--- src/rtl/lcd_line_sequencer.sv ---
// Scanline timing master: counts dots/lines of a 154-line frame, sequences
// OAM -> DRAW -> HBLANK on visible lines and hands line requests to the renderer.
module lcd_line_sequencer #(
    parameter int unsigned DOTS_PER_LINE = 456,
    parameter int unsigned VISIBLE_LINES = 144,
    parameter int unsigned TOTAL_LINES   = 154,
    parameter int unsigned OAM_DOTS      = 80,
    parameter int unsigned MIN_DRAW_DOTS = 172
) (
    input  logic       clk,
    input  logic       reset_n,
    input  logic       lcd_enable,
    input  logic [7:0] lyc,
    input  logic       render_complete,
    input  logic       overrun_clr,
    output logic       drawline,
    output logic [7:0] draw_ly,
    output logic [7:0] ly,
    output logic [8:0] dot,
    output logic [1:0] mode,
    output logic       lyc_match,
    output logic       vblank_irq,
    output logic       stat_irq,
    output logic       frame_done,
    output logic       overrun
);

    localparam int unsigned DOT_W = 9;
    localparam int unsigned LY_W  = 8;

    localparam logic [DOT_W-1:0] LAST_DOT       = DOT_W'(DOTS_PER_LINE - 1);
    localparam logic [DOT_W-1:0] LAST_OAM_DOT   = DOT_W'(OAM_DOTS - 1);
    localparam logic [DOT_W-1:0] FIRST_RC_DOT   = DOT_W'(OAM_DOTS + 1);
    localparam logic [DOT_W-1:0] MIN_HBLANK_DOT = DOT_W'(OAM_DOTS + MIN_DRAW_DOTS);
    localparam logic [LY_W-1:0]  LAST_LINE      = LY_W'(TOTAL_LINES - 1);
    localparam logic [LY_W-1:0]  VBLANK_LINE    = LY_W'(VISIBLE_LINES);

    localparam logic [1:0] MODE_HBLANK = 2'd0;
    localparam logic [1:0] MODE_VBLANK = 2'd1;
    localparam logic [1:0] MODE_OAM    = 2'd2;
    localparam logic [1:0] MODE_DRAW   = 2'd3;

    typedef enum logic [2:0] {
        ST_IDLE,
        ST_OAM,
        ST_DRAW,
        ST_HBLANK,
        ST_VBLANK
    } state_e;

    state_e             state_q, state_d;
    logic [DOT_W-1:0]   dot_q, dot_d;
    logic [LY_W-1:0]    ly_q, ly_d;
    logic [1:0]         mode_q, mode_d;
    logic               done_q, done_d;
    logic               drawline_q, drawline_d;
    logic [LY_W-1:0]    draw_ly_q, draw_ly_d;
    logic               lyc_match_q, lyc_match_d;
    logic               vblank_irq_q, vblank_irq_d;
    logic               stat_irq_q, stat_irq_d;
    logic               frame_done_q, frame_done_d;
    logic               overrun_q, overrun_d;
    logic               line_end;
    logic               ov_set;

    // Next-state: counters, line phase, pulses and sticky overrun
    always_comb begin
        state_d      = state_q;
        dot_d        = dot_q;
        ly_d         = ly_q;
        done_d       = done_q;
        drawline_d   = 1'b0;
        draw_ly_d    = draw_ly_q;
        vblank_irq_d = 1'b0;
        frame_done_d = 1'b0;
        line_end     = 1'b0;
        ov_set       = 1'b0;

        if (!lcd_enable) begin
            state_d = ST_IDLE;
            dot_d   = '0;
            ly_d    = '0;
            done_d  = 1'b0;
        end else if (state_q == ST_IDLE) begin
            state_d = ST_OAM;
            dot_d   = '0;
            ly_d    = '0;
            done_d  = 1'b0;
        end else begin
            line_end = (dot_q == LAST_DOT);
            dot_d    = line_end ? '0 : dot_q + DOT_W'(1);

            case (state_q)
                ST_OAM: begin
                    if (dot_q == LAST_OAM_DOT) begin
                        state_d    = ST_DRAW;
                        drawline_d = 1'b1;
                        draw_ly_d  = ly_q;
                        done_d     = 1'b0;
                    end
                end
                ST_DRAW: begin
                    // Completion is latched; DRAW still lasts at least MIN_DRAW_DOTS
                    done_d = done_q | (render_complete && (dot_q >= FIRST_RC_DOT));
                    if (done_d && (dot_d >= MIN_HBLANK_DOT)) begin
                        state_d = ST_HBLANK;
                    end
                    ov_set = line_end;
                end
                default: ;
            endcase

            if (line_end) begin
                ly_d         = (ly_q == LAST_LINE) ? '0 : ly_q + LY_W'(1);
                state_d      = (ly_d < VBLANK_LINE) ? ST_OAM : ST_VBLANK;
                done_d       = 1'b0;
                vblank_irq_d = (ly_d == VBLANK_LINE);
                frame_done_d = (ly_q == LAST_LINE);
            end
        end

        lyc_match_d = lcd_enable && (ly_d == lyc);
        stat_irq_d  = lyc_match_d && !lyc_match_q;
        overrun_d   = ov_set | (overrun_q & ~overrun_clr);

        case (state_d)
            ST_OAM:    mode_d = MODE_OAM;
            ST_DRAW:   mode_d = MODE_DRAW;
            ST_VBLANK: mode_d = MODE_VBLANK;
            default:   mode_d = MODE_HBLANK;
        endcase
    end

    always_ff @(posedge clk or negedge reset_n) begin
        if (!reset_n) begin
            state_q      <= ST_IDLE;
            dot_q        <= '0;
            ly_q         <= '0;
            mode_q       <= MODE_HBLANK;
            done_q       <= 1'b0;
            drawline_q   <= 1'b0;
            draw_ly_q    <= '0;
            lyc_match_q  <= 1'b0;
            vblank_irq_q <= 1'b0;
            stat_irq_q   <= 1'b0;
            frame_done_q <= 1'b0;
            overrun_q    <= 1'b0;
        end else begin
            state_q      <= state_d;
            dot_q        <= dot_d;
            ly_q         <= ly_d;
            mode_q       <= mode_d;
            done_q       <= done_d;
            drawline_q   <= drawline_d;
            draw_ly_q    <= draw_ly_d;
            lyc_match_q  <= lyc_match_d;
            vblank_irq_q <= vblank_irq_d;
            stat_irq_q   <= stat_irq_d;
            frame_done_q <= frame_done_d;
            overrun_q    <= overrun_d;
        end
    end

    assign drawline   = drawline_q;
    assign draw_ly    = draw_ly_q;
    assign ly         = ly_q;
    assign dot        = dot_q;
    assign mode       = mode_q;
    assign lyc_match  = lyc_match_q;
    assign vblank_irq = vblank_irq_q;
    assign stat_irq   = stat_irq_q;
    assign frame_done = frame_done_q;
    assign overrun    = overrun_q;

endmodule
--- config.mk ---
export PLATFORM = asap7
export DESIGN_NAME = lcd_line_sequencer
export DESIGN_NICKNAME = d
export VERILOG_FILES = /design/src/rtl/lcd_line_sequencer.sv
export SDC_FILE = /design/constraint.sdc
export NUM_CORES = 1
export LEC_CHECK = 0
export ABC_CLOCK_PERIOD_IN_PS = 690
export BUFFER_PORTS_ARGS = -buffer_cell BUFx2_ASAP7_75t_R
export CELL_PAD_IN_SITES_DETAIL_PLACEMENT = 1
export CELL_PAD_IN_SITES_GLOBAL_PLACEMENT = 2
export CORE_MARGIN = 1.5
export CORE_UTILIZATION = 38
export CORNER = WC
export DETAILED_ROUTE_END_ITERATION = 10
export GPL_ROUTABILITY_DRIVEN = 0
export PLACE_DENSITY_LB_ADDON = 0.12
export SLEW_MARGIN = 20
export SYNTH_ARGS = -nofsm -noshare
export SYNTH_HDL_FRONTEND = slang
export SYNTH_SLANG_ARGS = --single-unit
--- constraint.sdc ---
# times in ps, capacitances in fF
create_clock -name clk -period 690 [get_ports clk]
set_clock_uncertainty 10 [all_clocks]
set_input_delay 103.5 -clock clk [delete_from_list [all_inputs] [get_ports clk]]
set_output_delay 103.5 -clock clk [all_outputs]
set_load 0.5 [all_outputs]
==> results.cfg, run 1 <==
[synthesis]
ys_warn_count = 1
async_flop_share_pct = 100
synth.top_cells.by_area = DFFASRHQNx1 38%, INVx1 5.2%, AND2x2 4.5%, OA21x2 4.1%, XNOR2x2 3.9%
synth_top_cell_area_share_pct = 37.6
synth_flop_cell = DFFASRHQNx1
syn_area_per_cell_um2 = 0.133
ys_seq_area_share_pct = 37.6
synth_area_um2 = 37.3
yosysTopAreaCell = DFFASRHQNx1
yosysUniqueCellTypes = 41
ys_seq_elements = 37
syn_inst = 280

[critical_path]
cp-end-kind = flop
crit_arrival_ps = 647
start_kind = flop
cp.required_ps = 734
timing.rr.end = stat_irq
r2r_slack_ps = 87
crit_type = flop to flop
crit_fanout = 9
rr_worst_depth = 7
reg2reg_from = ly[0]

[drt]
routed_wl_um = 907
wl_m4_um = 64
vias = 2833
route.antenna.remaining_nets = 0
wl_m3_um = 418
topRoutingLayerUsed = M5
drc_errors = 0
drtPass1Iterations = 3
wl_m2_um = 393
drt_iter0_markers = 31
via_per_inst = 6.63
post_drt_wl_per_cell_um = 2.12

[finish]
fin_nets = 367
multiInputGateArea_um2 = 19.6
antenna_cells = 0
fill_cells = 651
synthToLayoutAreaGrowth_pct = 18.4
drive_gt1_share_pct = 37.5
fin_util_pct = 45.9
seqCellArea_um2 = 14.0

[timing]
finalCritPeriodShare_pct = 87.3
worstMarginPinSlew_ps = 151
relSlewSlack_pct = 52.7
fin_tns_setup_ps = 0
slew_violations = 0
setup_violations = 0
hold_viol = 0
fin_crit_ps = 603
rsz0062_at_grt = false
fmaxAchievable_mhz = 1660

[cts]
cts_buffers = 5
cts_tree = done
cts_buffer_depth = 2
insertion_delay_ps = 81
cts.reportedPaths.clkPinSlew_ps = 58
root_buffer = BUFx2
h-tree-depth = 2
clkSinkCount = 37
cts_resized = 0

[power]
combPwrFrac_pct = 13.8
p_int_w = 0.0000475
p_seq_share_pct = 39.5
clockPowerShare_pct = 46.6
p_switching_w = 0.0000235
swShare_pct = 32.9
p_leak_nw = 493
power_density_nw_per_um2 = 1620
vdd_drop_max_uv = 640

[min_path]
min_path_type = input port to asynchronous set/reset pin

[global_routing]
grt_pass1_wl_mm = 1.42
grt_pass1_vias = 2665
grt_use_total_pct = 6.68
gr-total-overflow = 0
grt_max_degree = 17

[place]
port_buffers = 45
place_hpwl_um = 725

[floorplanning]
die-area_um2 = 166
die_x_um = 12.9
io_pins = 46
die_y_um = 12.9
initial_core_util_pct = 38.8
fp-row-count = 36
core_area_um2 = 96.1

[status]
status = finished clean

[flow_run]
drv_cap = 0
## final cells by class
class	instances	area share (%)
Tap cell	72	4.76
Timing Repair Buffer	49	8.69
Clock inverter	1	0.198
Sequential cell	37	31.8
Tie cell	37	3.67
Inverter	46	4.63
Multi-Input combinational cell	178	44.5
Clock buffer	7	1.75
## per-layer routing
layer	vias to the layer above	track usage [%]
M7	-	0
M6	0	0
M5	0	1.85
M4	32	1.68
M3	142	12.9
M2	1595	16.2
M1	1064	-
## critical path, stage by stage, from the launching register on
cell and delay [ps]:
DFFASRHQNx1 160, NOR3x1 86, AND2x2 59, AND5x1 75, NOR3x2 31, XNOR2x2 49, AND5x1 61, AND3x2 43
## timing repair
| item | CTS | global route |
|---|---|---|
| hold endpoints to repair | 7 | 0 |
| setup buffers | 0 | 0 |
| hold buffers | 1 | 0 |
## synthesized netlist by cell type (all sizes together) (4+ instances only)
| master | n |
|---|---|
| AND4 | 5 |
| AND5 | 8 |
| NOR2 | 7 |
| DFFASRHQN | 37 |
| OA211 | 6 |
| OR4 | 9 |
| OR2 | 13 |
| OR5 | 5 |
| BUF | 18 |
| AND2 | 19 |
| OA21 | 15 |
| OAI21 | 4 |
| INV | 46 |
| OR3 | 10 |
| NAND2 | 13 |
| XNOR2 | 11 |
| AO32 | 4 |
| AND3 | 16 |
| AO21 | 14 |
## cells in the final DEF, fill, tap and decap left out, types with 6 or more instances in the layout
cell type     n
AND5x1        7
NOR2x1        7
XNOR2x2       9
AND3x1       15
NAND2x1      12
OA21x2       15
AND2x2       19
AO21x1       14
DFFASRHQNx1  37
TIEHIx1      37
OR3x1        10
BUFx2        52
INVx1        44
OR4x1         8
OR2x2        13
OA211x2       6
## registers in the layout, indices dropped and copies added (netlist names)
signal / count
lyc_match: 1
dot: 9
overrun: 1
done_q: 1
draw_ly: 8
state_q: 3
drawline: 1
ly: 8
vblank_irq: 1
mode: 2
frame_done: 1
stat_irq: 1
## how the worst max path moves through the flow
stage,from,to,slack (ps),depth (start not counted)
final,ly[0],stat_irq,87,7
after global routing,ly[0],stat_irq,71,7
after CTS,ly[0],stat_irq,92,7
after detailed placement,ly[0],stat_irq,102,7
after global placement,ly[0],stat_irq,105,7
after floorplan,dot[8],stat_irq,157,8
## power groups by stage
| stage | Clock [W] | Sequential, W | Combinational, W |
|---|---|---|---|
| floorplan | 0 | 0.0000289 | 0.00000659 |
| global placement | 0 | 0.0000292 | 0.00000928 |
| detailed placement | 0 | 0.0000292 | 0.00000984 |
| CTS | 0.0000344 | 0.0000283 | 0.00000992 |
| global route | 0.0000360 | 0.0000283 | 0.0000105 |
| finish | 0.0000333 | 0.0000283 | 0.00000989 |
## stage by stage
| stage | instances | setup slack (ps) | hold slack [ps] | power [W] | cell area, µm² |
|---|---|---|---|---|---|
| finish | 427 | 87.5 | 22.1 | 0.0000715 | 44.1 |
| global route | 427 | 71.1 | 13.1 | 0.0000749 | 44.1 |
| CTS | 427 | 91.5 | 18.1 | 0.0000726 | 44.1 |
| detailed placement | 418 | 102 | 88.7 | 0.0000391 | 43.2 |
| global placement | 416 | 105 | 88.3 | 0.0000385 | 42.8 |
| floorplan | 316 | 157 | 65.3 | 0.0000355 | 38.8 |
## cell families (layout without fill, tap and decap cells)
group	after synthesis	after routing	synth area share, %
other	1	37	0.117
AO/OA/AOI/OAI	55	55	17.3
XOR/XNOR	12	12	5.24
AND/OR/NAND/NOR	111	111	30.2
buffers and inverters	64	103	9.55
flip-flops	37	37	37.6
(Power assumes the default switching activity.)
==> run 2, diff against run 1 <==
Settings changed: CORE_UTILIZATION 38 to 36.
==> results.cfg, run 2 (synthesis gave the netlist of run 1 again) <==
[finish]
final_cell_mix = 53 x BUFx2, 44 x INVx1, 37 x DFFASRHQNx1, 37 x TIEHIx1, 19 x AND2x2
largest_reg_flops = 9
synthToLayoutAreaGrowth_pct = 16.8
drive_gt1_share_pct = 36.9
antenna_cells = 0
layout_commonest_cell = BUFx2
fin_util_pct = 42.9
fin_nets = 365

[floorplanning]
die-area_um2 = 174
die_y_um = 13.2
io_pins = 46
fp-row-count = 37
die_x_um = 13.2
core_area_um2 = 101
initial_core_util_pct = 36.7

[global_routing]
grt_use_total_pct = 6.60
gr-total-overflow = 0
grt_pass1_wl_mm = 1.47
grt_max_degree = 26
grt_pass1_vias = 2613

[cts]
insertion_delay_ps = 80
root_buffer = BUFx2
cts_tree = done
postCtsHoldBufs = 0
cts_buffer_depth = 2
h-tree-depth = 2
cts_buffers = 5
cts_setup_buffers = 0
cts_resized = 0
cts.reportedPaths.clkPinSlew_ps = 53
clkSinkCount = 37

[critical_path]
crit_type = flop to flop
r2r_slack_ps = 100
cp-end-kind = flop
rr_worst_depth = 7
crit_fanout = 9
start_kind = flop
cp.required_ps = 741
reg2reg_from = ly[0]
timing.rr.end = stat_irq
crit_arrival_ps = 641

[min_path]
min_path_type = input port to asynchronous set/reset pin

[drt]
via_per_inst = 6.70
routed_wl_um = 945
drt_iter0_markers = 61
route.antenna.remaining_nets = 0
vias = 2855
drc_errors = 0
drtPass1Iterations = 4
post_drt_wl_per_cell_um = 2.22

[power]
vdd_drop_max_uv = 649
p_leak_nw = 479
power_density_nw_per_um2 = 1480

[timing]
finalCritPeriodShare_pct = 85.6
fmaxAchievable_mhz = 1690
worstMarginPinSlew_ps = 172
hold_viol = 0
slew_violations = 0
fin_crit_ps = 590
fin_tns_setup_ps = 0
setup_violations = 0
rsz0062_at_grt = false
relSlewSlack_pct = 46.3

[status]
status = finished clean

[flow_run]
drv_cap = 0

[place]
port_buffers = 45
place_hpwl_um = 740
==> run 2: cell count changes in the layout (fill, tap and decap cells not counted) <==
cell    before  now
BUFx8        0    1
BUFx2       52   53
BUFx10       4    0
INVx4        1    0
==> run 2: per-layer routing <==
layer | routed length, µm | track usage [%]
M5 | 21 | 1.55
M4 | 80 | 1.89
M3 | 435 | 12.4
M2 | 408 | 16.3
M7 | 0 | 0
M6 | 0 | 0
==> run 2: worst max-delay path by stage <==
stage | start | endpoint | depth (start not counted)
finish | ly[0] | stat_irq | 7
global route | ly[0] | stat_irq | 7
CTS | ly[0] | stat_irq | 7
detailed placement | ly[0] | stat_irq | 7
global placement | ly[0] | stat_irq | 7
floorplan | dot[8] | stat_irq | 8
==> run 2: stage by stage <==
stage,setup slack [ps],hold slack (ps),total power [W],area (µm²),cells
floorplan,157,65.3,0.0000355,38.8,316
global placement,103,90.1,0.0000386,42.9,419
detailed placement,102,92.9,0.0000386,42.9,419
CTS,103,11.5,0.0000652,43.5,426
global route,83.6,7.93,0.0000675,43.5,426
finish,99.6,12.7,0.0000644,43.5,426
==> run 2: where the power goes <==
| group | total (W) | switching (W) | internal [W] |
|---|---|---|---|
| Sequential | 0.0000283 | 0.000000558 | 0.0000276 |
| Clock | 0.0000267 | 0.0000160 | 0.0000107 |
| Combinational | 0.00000938 | 0.00000553 | 0.00000344 |
| Total | 0.0000644 | 0.0000221 | 0.0000418 |
==> run 2: cell type report <==
class / count / area (µm²)
Sequential cell: 37 / 14.0
Multi-Input combinational cell: 178 / 19.6
Clock buffer: 7 / 0.612
Inverter: 46 / 2.04
Fill cell: 658 / 57.9
Timing Repair Buffer: 47 / 3.43
Tap cell: 74 / 2.16
Tie cell: 37 / 1.62
==> run 2: worst max-delay path, stage by stage, from the launching register on <==
cell and delay, ps:
DFFASRHQNx1 154, NOR3x1 86, AND2x2 61, AND5x1 77, NOR3x2 31, XNOR2x2 46, AND5x1 61, AND3x2 44
==> run 3, diff against run 2 <==
Settings changed: MAX_ROUTING_LAYER set to M5, SETUP_SLACK_MARGIN set to 2.0.
==> results.cfg, run 3 (synthesis gave the netlist of run 1 again) <==
[timing]
hold_viol = 0
worstMarginPinSlew_ps = 175
fin_crit_ps = 596
fin_tns_setup_ps = 0
finalCritPeriodShare_pct = 86.4
rsz0062_at_grt = false
fmaxAchievable_mhz = 1680
setup_violations = 0
slew_violations = 0
relSlewSlack_pct = 45.3

[finish]
layout_commonest_cell = BUFx2
largest_reg_flops = 9
drive_gt1_share_pct = 37.1
final_cell_mix = 52 x BUFx2, 44 x INVx1, 37 x DFFASRHQNx1, 37 x TIEHIx1, 19 x AND2x2
fin_nets = 365
multiInputGateArea_um2 = 19.6
seqCellArea_um2 = 14.0
antenna_cells = 0
fill_cells = 681
fin_util_pct = 43.0
synthToLayoutAreaGrowth_pct = 17.0
stdcell_count = 427

[cts]
postCtsHoldBufs = 0
cts_buffers = 5
cts_tree = done
cts.reportedPaths.clkPinSlew_ps = 61
root_buffer = BUFx2
h-tree-depth = 2
cts_resized = 0
cts_setup_buffers = 0
cts_buffer_depth = 2
insertion_delay_ps = 83
clkSinkCount = 37

[power]
power_density_nw_per_um2 = 1540
vdd_drop_max_uv = 488
p_leak_nw = 481
p_total_w = 0.0000671

[drt]
via_per_inst = 6.61
routed_wl_um = 939
vias = 2822
post_drt_wl_per_cell_um = 2.20
drtPass1Iterations = 4
drc_errors = 0
route.antenna.remaining_nets = 0
drt_iter0_markers = 80

[critical_path]
crit_chain = NOR3x1, AND2x2, AND5x1, NOR3x2, XNOR2x2, AND5x1, AND3x2
reg2reg_from = ly[0]
critical_path_buf_inv_count = 0
cp-endpoint = stat_irq
crit_fanout = 9
cp-end-kind = flop
crit_arrival_ps = 645
worst_path_max_delay_cell = DFFASRHQNx1
path_depth = 7
rr_worst_depth = 7
cp.required_ps = 738
start_kind = flop
slowest_delay_ps = 156
cp-startpoint = ly[0]
cpMostUsedCell = AND5x1
timing.rr.end = stat_irq
crit_family = simple AND/OR/NAND/NOR gates
crit_type = flop to flop
r2r_slack_ps = 94

[flow_run]
drv_cap = 0

[global_routing]
gr-usage-m4_pct = 1.24
gr-total-overflow = 0
busiest_layer = M2
grt_max_degree = 26
grt_use_total_pct = 8.53
grt_use_m2_pct = 16.5
grt_pass1_vias = 2652
grt_use_m3_pct = 12.5
grt_pass1_wl_mm = 1.47

[place]
post-place-cells = 419
place_hpwl_um = 743
port_buffers = 45

[floorplanning]
initial_core_util_pct = 36.7
fp-row-count = 37
io_pins = 46
die_y_um = 13.2
die-area_um2 = 174
die_x_um = 13.2
core_area_um2 = 101

[status]
status = finished clean

[min_path]
min_path_type = input port to asynchronous set/reset pin
==> run 3: cell count changes in the layout (fill, tap and decap cells not counted), sizes merged <==
cell	previous run	this run
BUF	54	53
INV	46	48
==> run 3: worst min path at each step <==
stage | to | startpoint | slack (ps) | depth (start not counted)
after floorplan | done_q | reset_n | 65 | 0
after global placement | stat_irq | lyc_match | 91 | 1
after detailed placement | stat_irq | lyc_match | 92 | 1
after CTS | done_q | reset_n | 5 | 1
after global routing | done_q | reset_n | 0.8 | 1
final | done_q | reset_n | 4 | 1
==> run 3: report_power, final <==
part | leakage, nW | internal [W] | switching, W | total, W
Clock | 10.5 | 0.0000108 | 0.0000187 | 0.0000295
Combinational | 403 | 0.00000344 | 0.00000555 | 0.00000940
Sequential | 67.5 | 0.0000276 | 0.000000559 | 0.0000283
Total | 481 | 0.0000419 | 0.0000248 | 0.0000671
==> run 3: through the flow <==
step | worst slack [ps] | hold slack (ps) | instance area [µm²]
after floorplan | 157 | 65.3 | 38.8
after global placement | 103 | 91.0 | 42.9
after detailed placement | 102 | 92.3 | 42.9
after CTS | 91.6 | 5.01 | 43.6
after global routing | 73.4 | 0.778 | 43.6
final | 93.6 | 3.67 | 43.6
==> run 3: per-layer routing <==
metal  routed length (µm)  up-vias
M2                    421     1616
M3                    437      120
M1                      -     1061
M6                      0        0
M7                      0        -
M4                     56       25
M5                     23        0
==> run 3: cell type report <==
class	instances	area share [%]
Tie cell	37	3.71
Clock buffer	6	1.24
Timing Repair Buffer	47	7.86
Sequential cell	37	32.2
Clock inverter	2	0.368
Inverter	46	4.68
Tap cell	74	4.95
Multi-Input combinational cell	178	45.0
